`config.mk`:
```
export PLATFORM = asap7
export DESIGN_NAME = cpu_host_bridge_flat
export DESIGN_NICKNAME = d
export VERILOG_FILES = /design/src/rtl/cpu_host_bridge_if.sv /design/src/rtl/cpu_host_bridge.sv /design/src/flat_wrapper.sv
export SDC_FILE = /design/constraint.sdc
export NUM_CORES = 1
export LEC_CHECK = 0
export ABC_CLOCK_PERIOD_IN_PS = 710
export BUFFER_PORTS_ARGS = -buffer_cell BUFx4_ASAP7_75t_R
export CORE_MARGIN = 2
export CORE_UTILIZATION = 44
export CORNER = WC
export CTS_BUF_LIST = BUFx4_ASAP7_75t_R
export CTS_CLUSTER_SIZE = 20
export DETAILED_ROUTE_END_ITERATION = 12
export PLACE_DENSITY = 0.83
export RECOVER_POWER = 50
export SYNTH_ARGS = -nofsm -noshare
export SYNTH_HDL_FRONTEND = slang
export SYNTH_SLANG_ARGS = --single-unit
```
`constraint.sdc`:
```
# times in ps, capacitances in fF
create_clock -name clk -period 710 [get_ports clk]
set_input_delay 71 -clock clk [delete_from_list [all_inputs] [get_ports clk]]
set_output_delay 71 -clock clk [all_outputs]
set_load 1 [all_outputs]
```
`src/rtl/cpu_host_bridge_if.sv`:
```
// cpu_host_bridge_if: host-side request/response handshake bundle
//   master: host (drives request word, expect flag and response ready)
//   slave : bridge (drives request ready and the registered response)
interface cpu_host_bridge_if #(parameter int DATA_W = 32);
  logic              host_req_valid;
  logic              host_req_ready;
  logic [DATA_W-1:0] host_req_data;
  logic              host_req_expect_resp;
  logic              host_resp_valid;
  logic              host_resp_ready;
  logic [DATA_W-1:0] host_resp_data;
  logic              host_resp_timeout;
  modport master (
    output host_req_valid, host_req_data, host_req_expect_resp, host_resp_ready,
    input  host_req_ready, host_resp_valid, host_resp_data, host_resp_timeout
  );
  modport slave (
    input  host_req_valid, host_req_data, host_req_expect_resp, host_resp_ready,
    output host_req_ready, host_resp_valid, host_resp_data, host_resp_timeout
  );
endinterface

```
`src/rtl/cpu_host_bridge.sv`:
```
// cpu_host_bridge: host-side bridge to the CPU FIFO mailbox with response tracking and timeouts
//   clk, rst (async, active-high)
//   host            : request/response handshake (slave side)
//   req_fifo_*      : write port of the CPU request FIFO
//   read_fifo_*     : show-ahead read port of the CPU result FIFO
//   cpu_halt        : sticky CPU halt, flushes outstanding responses as timeouts
//   outstanding     : expected-but-undelivered response count
//   unexpected_resp : sticky flag for a CPU word arriving with nothing outstanding
module cpu_host_bridge #(
  parameter int DATA_W          = 32,
  parameter int MAX_OUTSTANDING = 4,
  parameter int TIMEOUT_CYCLES  = 1024
) (
  input  logic              clk,
  input  logic              rst,
  cpu_host_bridge_if.slave  host,
  output logic [DATA_W-1:0] req_fifo_data_in,
  output logic              req_fifo_enq,
  input  logic              req_fifo_wrfull,
  input  logic [DATA_W-1:0] read_fifo_data,
  output logic              read_fifo_deq,
  input  logic              read_fifo_rdempty,
  input  logic              cpu_halt,
  output logic [7:0]        outstanding,
  output logic              unexpected_resp
);
  localparam int CW = TIMEOUT_CYCLES > 1 ? $clog2(TIMEOUT_CYCLES) : 1;
  localparam logic [CW-1:0] TMAX = CW'(TIMEOUT_CYCLES > 0 ? TIMEOUT_CYCLES - 1 : 0);
  localparam logic [7:0] OMAX = 8'(MAX_OUTSTANDING);
  logic [CW-1:0]     tcnt;
  logic              resp_valid, resp_timeout;
  logic [DATA_W-1:0] resp_data;
  logic              load_ok, load_fifo, load_to, tsat, fire, inc, dec, busy;
  always_comb begin
    busy             = outstanding != 8'd0;
    host.host_req_ready = !rst && !req_fifo_wrfull && (outstanding < OMAX);
    req_fifo_enq     = host.host_req_valid && host.host_req_ready;
    req_fifo_data_in = host.host_req_data;
    load_ok          = !resp_valid || host.host_resp_ready;
    load_fifo        = load_ok && !read_fifo_rdempty;
    read_fifo_deq    = load_fifo;
    tsat             = TIMEOUT_CYCLES != 0 && tcnt == TMAX;
    fire             = busy && read_fifo_rdempty && (tsat || cpu_halt);
    // fire implies rdempty, so a timeout load never competes with a FIFO load
    load_to          = load_ok && fire;
    inc              = req_fifo_enq && host.host_req_expect_resp;
    dec              = (load_fifo && busy) || load_to;
    host.host_resp_valid   = resp_valid;
    host.host_resp_data    = resp_data;
    host.host_resp_timeout = resp_timeout;
  end
  always_ff @(posedge clk or posedge rst)
    if (rst) begin
      resp_valid      <= 1'b0;
      resp_data       <= '0;
      resp_timeout    <= 1'b0;
      outstanding     <= 8'd0;
      tcnt            <= '0;
      unexpected_resp <= 1'b0;
    end else begin
      if (load_fifo) begin
        resp_valid   <= 1'b1;
        resp_data    <= read_fifo_data;
        resp_timeout <= 1'b0;
      end else if (load_to) begin
        resp_valid   <= 1'b1;
        resp_data    <= '0;
        resp_timeout <= 1'b1;
      end else if (host.host_resp_ready)
        resp_valid <= 1'b0;
      outstanding <= outstanding + 8'(inc) - 8'(dec);
      // a pending fire keeps the counter saturated until the register frees up
      if (load_fifo || load_to || !busy)
        tcnt <= '0;
      else if (TIMEOUT_CYCLES != 0 && read_fifo_rdempty && !tsat)
        tcnt <= tcnt + 1'b1;
      if (load_fifo && !busy)
        unexpected_resp <= 1'b1;
    end
endmodule
```
`src/flat_wrapper.sv`:
```
// flat-port wrapper written by rule: the top's interface ports become plain ports
module cpu_host_bridge_flat 
#(
  parameter int DATA_W          = 32,
  parameter int MAX_OUTSTANDING = 4,
  parameter int TIMEOUT_CYCLES  = 1024
)
  (clk, rst, req_fifo_data_in, req_fifo_enq, req_fifo_wrfull, read_fifo_data, read_fifo_deq, read_fifo_rdempty, cpu_halt, outstanding, unexpected_resp, host_host_req_valid, host_host_req_data, host_host_req_expect_resp, host_host_resp_ready, host_host_req_ready, host_host_resp_valid, host_host_resp_data, host_host_resp_timeout);
  cpu_host_bridge_if #(.DATA_W(DATA_W)) host_i ();
  input  logic clk;
  input  logic rst;
  output logic [DATA_W-1:0] req_fifo_data_in;
  output logic req_fifo_enq;
  input  logic req_fifo_wrfull;
  input  logic [DATA_W-1:0] read_fifo_data;
  output logic read_fifo_deq;
  input  logic read_fifo_rdempty;
  input  logic cpu_halt;
  output logic [7:0] outstanding;
  output logic unexpected_resp;
  input wire logic [$bits(host_i.host_req_valid)-1:0] host_host_req_valid;
  input wire logic [$bits(host_i.host_req_data)-1:0] host_host_req_data;
  input wire logic [$bits(host_i.host_req_expect_resp)-1:0] host_host_req_expect_resp;
  input wire logic [$bits(host_i.host_resp_ready)-1:0] host_host_resp_ready;
  output wire logic [$bits(host_i.host_req_ready)-1:0] host_host_req_ready;
  output wire logic [$bits(host_i.host_resp_valid)-1:0] host_host_resp_valid;
  output wire logic [$bits(host_i.host_resp_data)-1:0] host_host_resp_data;
  output wire logic [$bits(host_i.host_resp_timeout)-1:0] host_host_resp_timeout;
  assign host_i.host_req_valid = host_host_req_valid;
  assign host_i.host_req_data = host_host_req_data;
  assign host_i.host_req_expect_resp = host_host_req_expect_resp;
  assign host_i.host_resp_ready = host_host_resp_ready;
  assign host_host_req_ready = host_i.host_req_ready;
  assign host_host_resp_valid = host_i.host_resp_valid;
  assign host_host_resp_data = host_i.host_resp_data;
  assign host_host_resp_timeout = host_i.host_resp_timeout;
  cpu_host_bridge #(.DATA_W(DATA_W), .MAX_OUTSTANDING(MAX_OUTSTANDING), .TIMEOUT_CYCLES(TIMEOUT_CYCLES)) u_core (.clk(clk), .rst(rst), .host(host_i), .req_fifo_data_in(req_fifo_data_in), .req_fifo_enq(req_fifo_enq), .req_fifo_wrfull(req_fifo_wrfull), .read_fifo_data(read_fifo_data), .read_fifo_deq(read_fifo_deq), .read_fifo_rdempty(read_fifo_rdempty), .cpu_halt(cpu_halt), .outstanding(outstanding), .unexpected_resp(unexpected_resp));
endmodule
```
==> key figures, run 1 <==
Hold path
  – Worst hold-check path type: in -> reg
  – Hold depth: 2
  – Min-delay src: read_fifo_data[7]
  – Hold EP: u_core.host.host_resp_data[7]

Global route
  – Largest net degree at the start of global routing: 54
  – Number of global-route vias before repair: 2474
  – Total gr overflow: 0
  – Total track usage: 5.63%
  – First-pass GRT wire length: 1320 um

Routing
  – DR vias/cell: 6.16
  – DRT iter0 DRCs: a little under 60
  – DR WL/cell: 1.96 um
  – Final ANT Viol Nets: 0
  – M3 wire length: 377 um
  – Via count: roughly 2.7k
  – M2 Wirelength: 301 um
  – Drt first pass iters: 3
  – M4 Routed Length: 110 um
  – WL final: 863 um
  – Residual DRC: 0

Die
  – Die Ht: 13.5 um
  – Die Area: 182 um^2
  – Die width: 13.5 um
  – Effective utilization at floorplan: 45.9%
  – Row cnt: 34
  – I/O Pins: 150
  – Core area: 86.3 um^2

Critical path
  – Worst flop-to-flop path startpoint: u_core.tcnt[0]
  – Startpoint types: register
  – Reg2reg setup slack: 65 ps
  – Crit path max fanout: 5
  – Reg2reg end: u_core.outstanding[6]
  – Required time of the critical path: 767 ps
  – Reg2Reg Depth: 11
  – Setup CP Type: reg -> reg
  – Worst setup EP type: register
  – CP Data Arrival Time: 702 ps

Final layout
  – N_diodes: 0
  – Net total in the final layout: 444
  – Layout Area Growth over Synthesis: 26.8%
  – Share of layout cells above drive strength 1: between 40% and 50%

Yosys
  – Mean Syn Cell Area: ~0.15 um^2
  – Top_reg_cell synth: DFFASRHQNx1
  – Seq cells post-synth: 53
  – Synth async-reset ratio: 100%
  – Sequential share of the synthesized area: 50.8%
  – Cell count after synthesis: 265
  – Distinct cells, synth: 31
  – Synth warn: 1
  – Post-Syn Area: 39.6 um^2

Place
  – Placer Congestion: about 0.53
  – Post-DP HPWL: 689 um
  – Port Buffers: 85
  – Post-place setup slack: 73.9 ps

Clock tree
  – Post-CTS Setup Bufs: 0
  – CTS tree: built
  – Cts repair resizes: 0
  – Num CTS Buffers: 5
  – # H-tree levels: 2
  – Clk root buf: BUFx4
  – Worst-path clk slew: between 40 and 50 ps
  – Worst skew pair latency: around 83 ps
  – # hold bufs at CTS: 0
  – Clock Path Buffers: 2
  – # clock sinks: 53

Timing
  – Setup TNS: 0 ps
  – Achievable frequency: 1.55 GHz
  – Worst setup margin: 65.0 ps
  – Worst Max-Slew Pin Slew: 347 ps
  – Final Skew: just under 5 ps
  – Max-slew violation count: 54
  – Crit share post-route: between 90% and 100%
  – Final hold violations: 0
  – Setup violations, final: 0
  – Fin Hold WS: 22.7 ps
  – RSZ-0062 raised after global routing: false
  – Relative slew margins: -8.41%
  – Final min period: ~640 ps

Job
  – Max-cap violations: 0

Power
  – Leakage: 494 nW
  – Power per cell area: between 3000 and 4000 nW/um^2
  – Peak supply drop: between 1.5 and 2 mV

Status
  – Failing checks: max-slew violations
  – Outcome: finished, violations left
## registers in the layout, indices dropped and copies added, names as in the netlist
| name | cells |
|---|---|
| u_core.host.host_resp_data | 32 |
| u_core.host.host_resp_timeout | 1 |
| u_core.host.host_resp_valid | 1 |
| u_core.outstanding | 8 |
| u_core.tcnt | 10 |
| u_core.unexpected_resp | 1 |
## placed cells by master (no fill, tap or decap), drive strengths merged
master     count
BUF           92
INV           62
DFFASRHQN     53
TIEHI         53
AO22          32
AND3          13
XNOR2         11
AND2           8
OA21           7
AND4           5
NAND2          5
NOR2           5
AO21           5
OAI21          3
OR2            3
OR4            3
OA31           2
AOI21          2
AND5           2
OA211          2
OR5            1
OR3            1
XOR2           1
FA             1
## how the worst max path moves through the flow
stage / startpoint / endpoint / slack, ps
after floorplan: rst / u_core.outstanding[6] / 78
after global placement: u_core.tcnt[0] / u_core.outstanding[6] / 86
after detailed placement: u_core.tcnt[0] / u_core.outstanding[6] / 74
after CTS: u_core.tcnt[0] / u_core.outstanding[6] / 65
after global routing: u_core.tcnt[0] / u_core.outstanding[6] / 42
final: u_core.tcnt[0] / u_core.outstanding[6] / 65
## power breakdown
| part | switching, mW | internal [mW] | total [mW] |
|---|---|---|---|
| Clock | 0.0215 | 0.0114 | 0.0329 |
| Combinational | 0.0286 | 0.0452 | 0.0741 |
| Sequential | 0.0108 | 0.0693 | 0.0802 |
| Total | 0.0609 | 0.126 | 0.187 |
## cell usage after synthesis (2+ instances only)
master	number	area, um^2
AND2x2	5	0.437
AND2x4	3	0.437
AND3x1	13	1.14
AND4x1	5	0.510
AND5x1	2	0.233
AO21x1	4	0.350
AO22x1	2	0.262
AO22x2	30	4.37
AOI21x1	2	0.233
BUFx2	35	2.55
BUFx6f	4	0.583
DFFASRHQNx1	53	20.1
INVx1	59	2.58
NAND2x1	5	0.437
NOR2x1	5	0.437
OA211x2	2	0.233
OA21x2	7	0.714
OA31x2	2	0.437
OAI21x1	3	0.350
OR2x2	3	0.262
OR4x1	2	0.204
XNOR2x2	10	1.60
## area by class of cell
class                   count  area [um^2]
flip-flops and latches     53         20.1
tie cells                  53         2.32
inverters                  59         2.58
fillers                   432         36.1
clock buffers               5        0.510
well taps                  68         1.98
repair buffers             87         8.82
clock inverters             3        0.219
multi-input cells         112         13.6
## worst max-delay path, stage by stage, from the launching register on
cell and delay [ps]:
DFFASRHQNx1 120, OR5x1 99, OA31x2 54, OAI21x1 35, AO21x1 45, NAND2x1 22, FAx1 53, INVx1 39
AND4x1 35, OA21x2 35, AO21x1 35, XNOR2x2 44
## layer usage
layer / up-vias / share of wire [%] / GRT usage [%]
M1: 978 / - / -
M2: 1435 / 35 / 11.6
M3: 192 / 44 / 10.4
M4: 92 / 13 / 3.17
M5: 12 / 8.2 / 2.68
M6: 0 / 0.23 / 0.203
M7: - / 0 / 0
## metrics by stage
stage	area [um^2]	util, %	cells	total power [mW]
floorplan	41.8	-	317	0.131
global placement	49.5	57.4	432	0.155
detailed placement	49.5	57.4	432	0.157
CTS	50.2	58.2	440	0.190
global route	50.1	58.1	440	0.195
finish	50.1	58.1	440	0.187
## logic make-up after synthesis
kind of cell               after synthesis  share of synthesized area, %
other                                    1                         0.111
AOI/OAI and AO/OA                       53                          17.8
buffers and inverters                   99                          14.7
DFF                                     53                          50.8
xor gates and xnor gates                12                          4.90
adders and majority gates                1                         0.516
and+or+nand+nor                         46                          11.2
(Power assumes the default switching activity.)
==> run 2, diff against run 1 <==
--- a/config.mk
+++ b/config.mk
@@ -7,7 +7,6 @@
 export LEC_CHECK = 0
 export ABC_CLOCK_PERIOD_IN_PS = 710
 export BUFFER_PORTS_ARGS = -buffer_cell BUFx4_ASAP7_75t_R
-export CORE_MARGIN = 2
 export CORE_UTILIZATION = 44
 export CORNER = WC
 export CTS_BUF_LIST = BUFx4_ASAP7_75t_R
==> run 2 against run 1 <==
Net effect: the run still ends with max-slew violations unresolved; fmax up 0.52%; clock skew rose by 0.91 ps; first-iteration DRC count fell by 24%; largest cell class unchanged; highest routed layer unchanged.
==> key figures, run 2 (synthesized netlist as in run 1, its figures left out) <==
Final layout
  – Final Instance Area: 50.1 um^2
  – Most frequent cells in the layout: 90 x BUFx4, 59 x INVx1, 53 x DFFASRHQNx1, 53 x TIEHIx1, 30 x AO22x2
  – Share of layout cells above drive strength 1: 43.0%
  – Net total in the final layout: approximately 440
  – Area occupied by multi-input gates: 13.6 um^2
  – Commonest non-fill, non-tap cell in the layout: BUFx4
  – N_diodes: 0
  – Non-filler cells, final: 440
  – Max reg flops: 32
  – Fill count: 439
  – Fin util: 57.8%
  – Sequential cell area: 20.1 um^2
  – Layout Area Growth over Synthesis: 26.8%

Global route
  – Total gr overflow: 0
  – First-pass GRT wire length: 1200 um
  – Largest net degree at the start of global routing: 54
  – Total track usage: 6.94%
  – Number of global-route vias before repair: 2500

Routing
  – Via count: 2677
  – DR WL/cell: 1.71 um
  – Residual DRC: 0
  – WL final: 754 um
  – DR vias/cell: 6.08
  – Drt first pass iters: 4
  – DRT iter0 DRCs: 44
  – Final ANT Viol Nets: 0

Place
  – Placer Congestion: 0.522
  – DP Area: 49.5 um^2
  – Port Buffers: 85
  – Dpl cells: 432
  – Post-DP HPWL: 580 um

Timing
  – RSZ-0062 raised after global routing: false
  – Final hold violations: 0
  – Max-slew violation count: 54
  – Worst Max-Slew Pin Slew: 350 ps
  – Relative slew margins: -9.24%
  – Crit share post-route: 90.4%
  – Final Skew: 5.89 ps
  – Setup violations, final: 0
  – Final min period: 642 ps
  – Achievable frequency: 1.56 GHz
  – Setup TNS: 0 ps

Hold path
  – Hold EP: u_core.host.host_resp_data[23]
  – Hold depth: 2
  – Worst hold-check path type: in -> reg
  – Min-delay src: read_fifo_data[23]

Clock tree
  – # hold bufs at CTS: 0
  – # clock sinks: 53
  – # H-tree levels: 2
  – CTS tree: built
  – Post-CTS Setup Bufs: 0
  – Clk root buf: BUFx4
  – Cts repair resizes: 0
  – Worst-path clk slew: 44 ps
  – Worst skew pair latency: 84 ps
  – Clock Path Buffers: 2
  – Num CTS Buffers: 5

Critical path
  – CP Data Arrival Time: between 600 and 700 ps
  – Cell mode on critical path: AO21x1
  – Worst flop-to-flop path startpoint: u_core.tcnt[0]
  – Worst setup EP type: register
  – Reg2reg setup slack: around 68 ps
  – Slowest stage delay, CP: 120 ps
  – Cell family with most CP delay: compound AO/OA/AOI/OAI gates
  – Startpoint types: register
  – Required time of the critical path: roughly 770 ps
  – Setup CP Type: reg -> reg
  – Reg2Reg Depth: 11
  – CP max-delay cell: DFFASRHQNx1
  – Worst Path Buf+Inv: 1
  – Crit path max fanout: 5
  – Reg2reg end: u_core.outstanding[6]
  – Cell-by-cell trace of the critical path: OR5x1 -> OA31x2 -> OAI21x1 -> AO21x1 -> NAND2x1 -> FAx1 -> INVx1 -> AND4x1 -> OA21x2 -> AO21x1 -> XNOR2x2

Power
  – Sequential group share of total power: between 40% and 50%
  – Clock power share: about 18%
  – Peak supply drop: 1.33 mV
  – Power per cell area: around 3700 nW/um^2
  – P_int: ~0.13 mW
  – Leakage: 494 nW
  – Combinational Power Share: slightly below 40%
  – Sw Ratio: approximately 32%
  – Net Sw Power: around 0.06 mW

Die
  – Row cnt: 34
  – Core area: 86.8 um^2
  – I/O Pins: 150
  – Die Ht: 11.5 um
  – Die width: 11.5 um
  – Effective utilization at floorplan: 45.6%
  – Die Area: approximately 130 um^2

Status
  – Outcome: finished, violations left
  – Failing checks: max-slew violations

Job
  – Max-cap violations: 0
==> run 2: cell counts in the layout (fill, tap and decap cells not counted) <==
Identical to the previous run, type by type.
==> run 2: layout make-up <==
class / instances / area share, %
timing repair buffer: 87 / 17.6
inverter: 59 / 5.15
tap: 68 / 3.95
sequential: 53 / 40.1
clock buffer: 5 / 1.02
tie: 53 / 4.62
clock inverter: 3 / 0.436
multi-input combinational: 112 / 27.2
==> run 2: metrics by stage <==
step / hold slack (ps) / power (mW) / setup WS [ps]
2_1_floorplan: 78.5 / 0.131 / 77.8
3_3_place_gp: 82.2 / 0.154 / 86.5
5_1_grt: 18.6 / 0.194 / 46.6
3_5_place_dp: 83.0 / 0.156 / 74.7
6_report: 23.4 / 0.187 / 68.4
4_1_cts: 21.4 / 0.188 / 67.7
==> run 2: worst register-to-register path, delay by kind of cell, from the launching register on <==
family	cells	stage delay [ps]
flip-flops	1	120
AO/OA/AOI/OAI	5	204
AND/OR/NAND/NOR	3	156
buffers and inverters	1	39
adder cells (fa/ha/maj)	1	53
XOR/XNOR	1	44
==> run 2: worst max path at each step <==
stage / from / to / slack, ps / depth (start not counted)
floorplan: rst / u_core.outstanding[6] / 78 / 10
global placement: u_core.tcnt[0] / u_core.outstanding[6] / 87 / 11
detailed placement: u_core.tcnt[0] / u_core.outstanding[6] / 75 / 11
CTS: u_core.tcnt[0] / u_core.outstanding[6] / 68 / 11
global route: u_core.tcnt[0] / u_core.outstanding[6] / 47 / 11
finish: u_core.tcnt[0] / u_core.outstanding[6] / 68 / 11
==> run 2: power by group through the flow <==
stage / Combinational [mW] / Clock [mW] / Sequential (mW)
global placement: 0.0733 / 0 / 0.0812
CTS: 0.0746 / 0.0339 / 0.0799
detailed placement: 0.0740 / 0 / 0.0815
floorplan: 0.0523 / 0 / 0.0790
global route: 0.0774 / 0.0355 / 0.0810
finish: 0.0737 / 0.0329 / 0.0799
==> run 2: layer usage <==
metal / track usage (%) / wire length [um] / vias up
M3: 12.9 / 344 / 181
M2: 15.5 / 279 / 1410
M6: 0.334 / 2 / 0
M7: 0 / 0 / -
M4: 2.83 / 80 / 94
M5: 2.83 / 47 / 14
M1: - / - / 978
==> run 3, diff against run 2 <==
--- a/config.mk
+++ b/config.mk
@@ -6,13 +6,13 @@
 export NUM_CORES = 1
 export LEC_CHECK = 0
 export ABC_CLOCK_PERIOD_IN_PS = 710
-export BUFFER_PORTS_ARGS = -buffer_cell BUFx4_ASAP7_75t_R
-export CORE_UTILIZATION = 44
+export CORE_UTILIZATION = 45
 export CORNER = WC
-export CTS_BUF_LIST = BUFx4_ASAP7_75t_R
+export CTS_BUF_LIST = BUFx16f_ASAP7_75t_R
 export CTS_CLUSTER_SIZE = 20
 export DETAILED_ROUTE_END_ITERATION = 12
-export PLACE_DENSITY = 0.83
+export DONT_BUFFER_PORTS = 1
+export PLACE_DENSITY = 0.68
 export RECOVER_POWER = 50
 export SYNTH_ARGS = -nofsm -noshare
 export SYNTH_HDL_FRONTEND = slang
==> run 3 against run 2 <==
Net effect: the run still ends with max-slew violations unresolved; design area down 15%; routed wire length down 8.9%; global-route usage down 0.62 points; sequential power down 0.6%; clock power up 96%; via count down 15%; fmax up 1.7%; critical path depth unchanged; critical path type unchanged; largest cell class unchanged; largest power group unchanged.
==> key figures, run 3 (synthesized netlist as in run 1, its figures left out) <==
Status
  – Outcome: finished, violations left
  – Failing checks: max-slew violations

Final layout
  – Sequential cell area: 20.1 um^2
  – Final Instance Area: ~43 um^2
  – Most frequent cells in the layout: 60 x INVx1, 53 x DFFASRHQNx1, 53 x TIEHIx1, 30 x AO22x2, 13 x AND3x1
  – Commonest non-fill, non-tap cell in the layout: INVx1
  – N_diodes: 0
  – Share of layout cells above drive strength 1: 26.0%
  – Non-filler cells, final: 356
  – Area occupied by multi-input gates: 13.6 um^2
  – Fill count: 435
  – Fin util: between 40% and 50%
  – Layout Area Growth over Synthesis: 7.78%
  – Max reg flops: 32
  – Net total in the final layout: 360

Timing
  – Crit share post-route: 88.9%
  – Final min period: 631 ps
  – Final Skew: 4.51 ps
  – Max-slew violation count: 54
  – Setup violations, final: 0
  – Worst Max-Slew Pin Slew: 347 ps
  – Relative slew margins: -8.35%
  – Worst setup margin: 79.2 ps
  – Fin Hold WS: 20.1 ps
  – RSZ-0062 raised after global routing: false
  – Achievable frequency: 1.59 GHz
  – Setup TNS: 0 ps
  – Final hold violations: 0

Global route
  – M3 layer usage reported by global route: 10.4%
  – Most used routing layer: M2
  – Number of global-route vias before repair: 2017
  – Largest net degree at the start of global routing: between 50 and 60
  – Total gr overflow: 0
  – GR M2 Demand/Resource: 15.0%
  – First-pass GRT wire length: just over 1000 um
  – Total track usage: ~6.3%
  – M4 usage: 3.42%

Clock tree
  – CTS tree: built
  – Post-CTS Setup Bufs: 0
  – Clock Path Buffers: 2
  – # clock sinks: 53
  – # hold bufs at CTS: 0
  – Worst skew pair latency: approximately 57 ps
  – Clk root buf: BUFx16f
  – Worst-path clk slew: 17 ps
  – # H-tree levels: 2
  – Num CTS Buffers: 5
  – Cts repair resizes: 0

Routing
  – WL final: roughly 700 um
  – Residual DRC: 0
  – DR WL/cell: approximately 1.9 um
  – DRT iter0 DRCs: a little over 70
  – Via count: 2272
  – Final ANT Viol Nets: 0
  – Drt first pass iters: 2
  – DR vias/cell: between 6 and 7

Power
  – Power per cell area: approximately 4600 nW/um^2
  – Peak supply drop: 1.86 mV
  – Total Power: 0.197 mW
  – Leakage: 356 nW

Place
  – Placer Congestion: 0.514
  – DP Area: between 40 and 50 um^2
  – Port Buffers: 0
  – Dpl cells: roughly 350
  – Post-place setup slack: 81.0 ps
  – Post-DP HPWL: 514 um

Die
  – Die width: 11.4 um
  – Die Area: ~130 um^2
  – Effective utilization at floorplan: 46.1%
  – Core area: 85.8 um^2
  – Row cnt: 34
  – Die Ht: 11.4 um
  – I/O Pins: 150

Hold path
  – Worst hold-check path type: in -> reg

Critical path
  – Setup CP Type: reg -> reg
  – Required time of the critical path: 736 ps
  – Worst setup EP type: register
  – CP Data Arrival Time: 657 ps
  – Startpoint types: register
  – Crit path max fanout: 5

Job
  – Max-cap violations: 0
run 3: cell type report:
cell class	count	area share, %
tie	53	5.44
timing repair buffer	3	0.513
sequential	53	47.1
inverter	59	6.05
tap	68	4.65
clock inverter	3	0.513
clock buffer	5	3.76
multi-input combinational	112	31.9
run 3: path summary, 6_finish.rpt:
kind,slack (ps),cells past startpoint,end,startpoint
hold / removal,20,1,u_core.host.host_resp_data[24],read_fifo_data[24]
setup / recovery,79,11,u_core.outstanding[6],u_core.tcnt[0]
max in group asynchronous,524,2,u_core.host.host_resp_data[5],rst
min in group asynchronous,111,2,u_core.tcnt[7],rst
setup reg to reg,79,11,u_core.outstanding[6],u_core.tcnt[0]
hold reg to reg,83,1,u_core.unexpected_resp,u_core.unexpected_resp
run 3: per-layer routing:
layer,wire [um],vias up
M1,-,810
M2,255,1200
M3,268,165
M4,108,83
M5,51,14
M6,3,0
M7,0,-
run 3: power by group:
| group | switching (mW) | internal (mW) | total (mW) |
|---|---|---|---|
| clock network | 0.0252 | 0.0394 | 0.0646 |
| logic | 0.0257 | 0.0268 | 0.0527 |
| registers | 0.00928 | 0.0700 | 0.0794 |
| total | 0.0602 | 0.136 | 0.197 |
run 3: critical path, stage by stage (launching register included):
cell and delay, ps:
DFFASRHQNx1 110, OR5x1 97, OA31x2 54, OAI21x1 34, AO21x1 44, NAND2x1 22
FAx1 53, INVx1 37, AND4x1 34, OA21x2 36, AO21x1 35, XNOR2x2 44
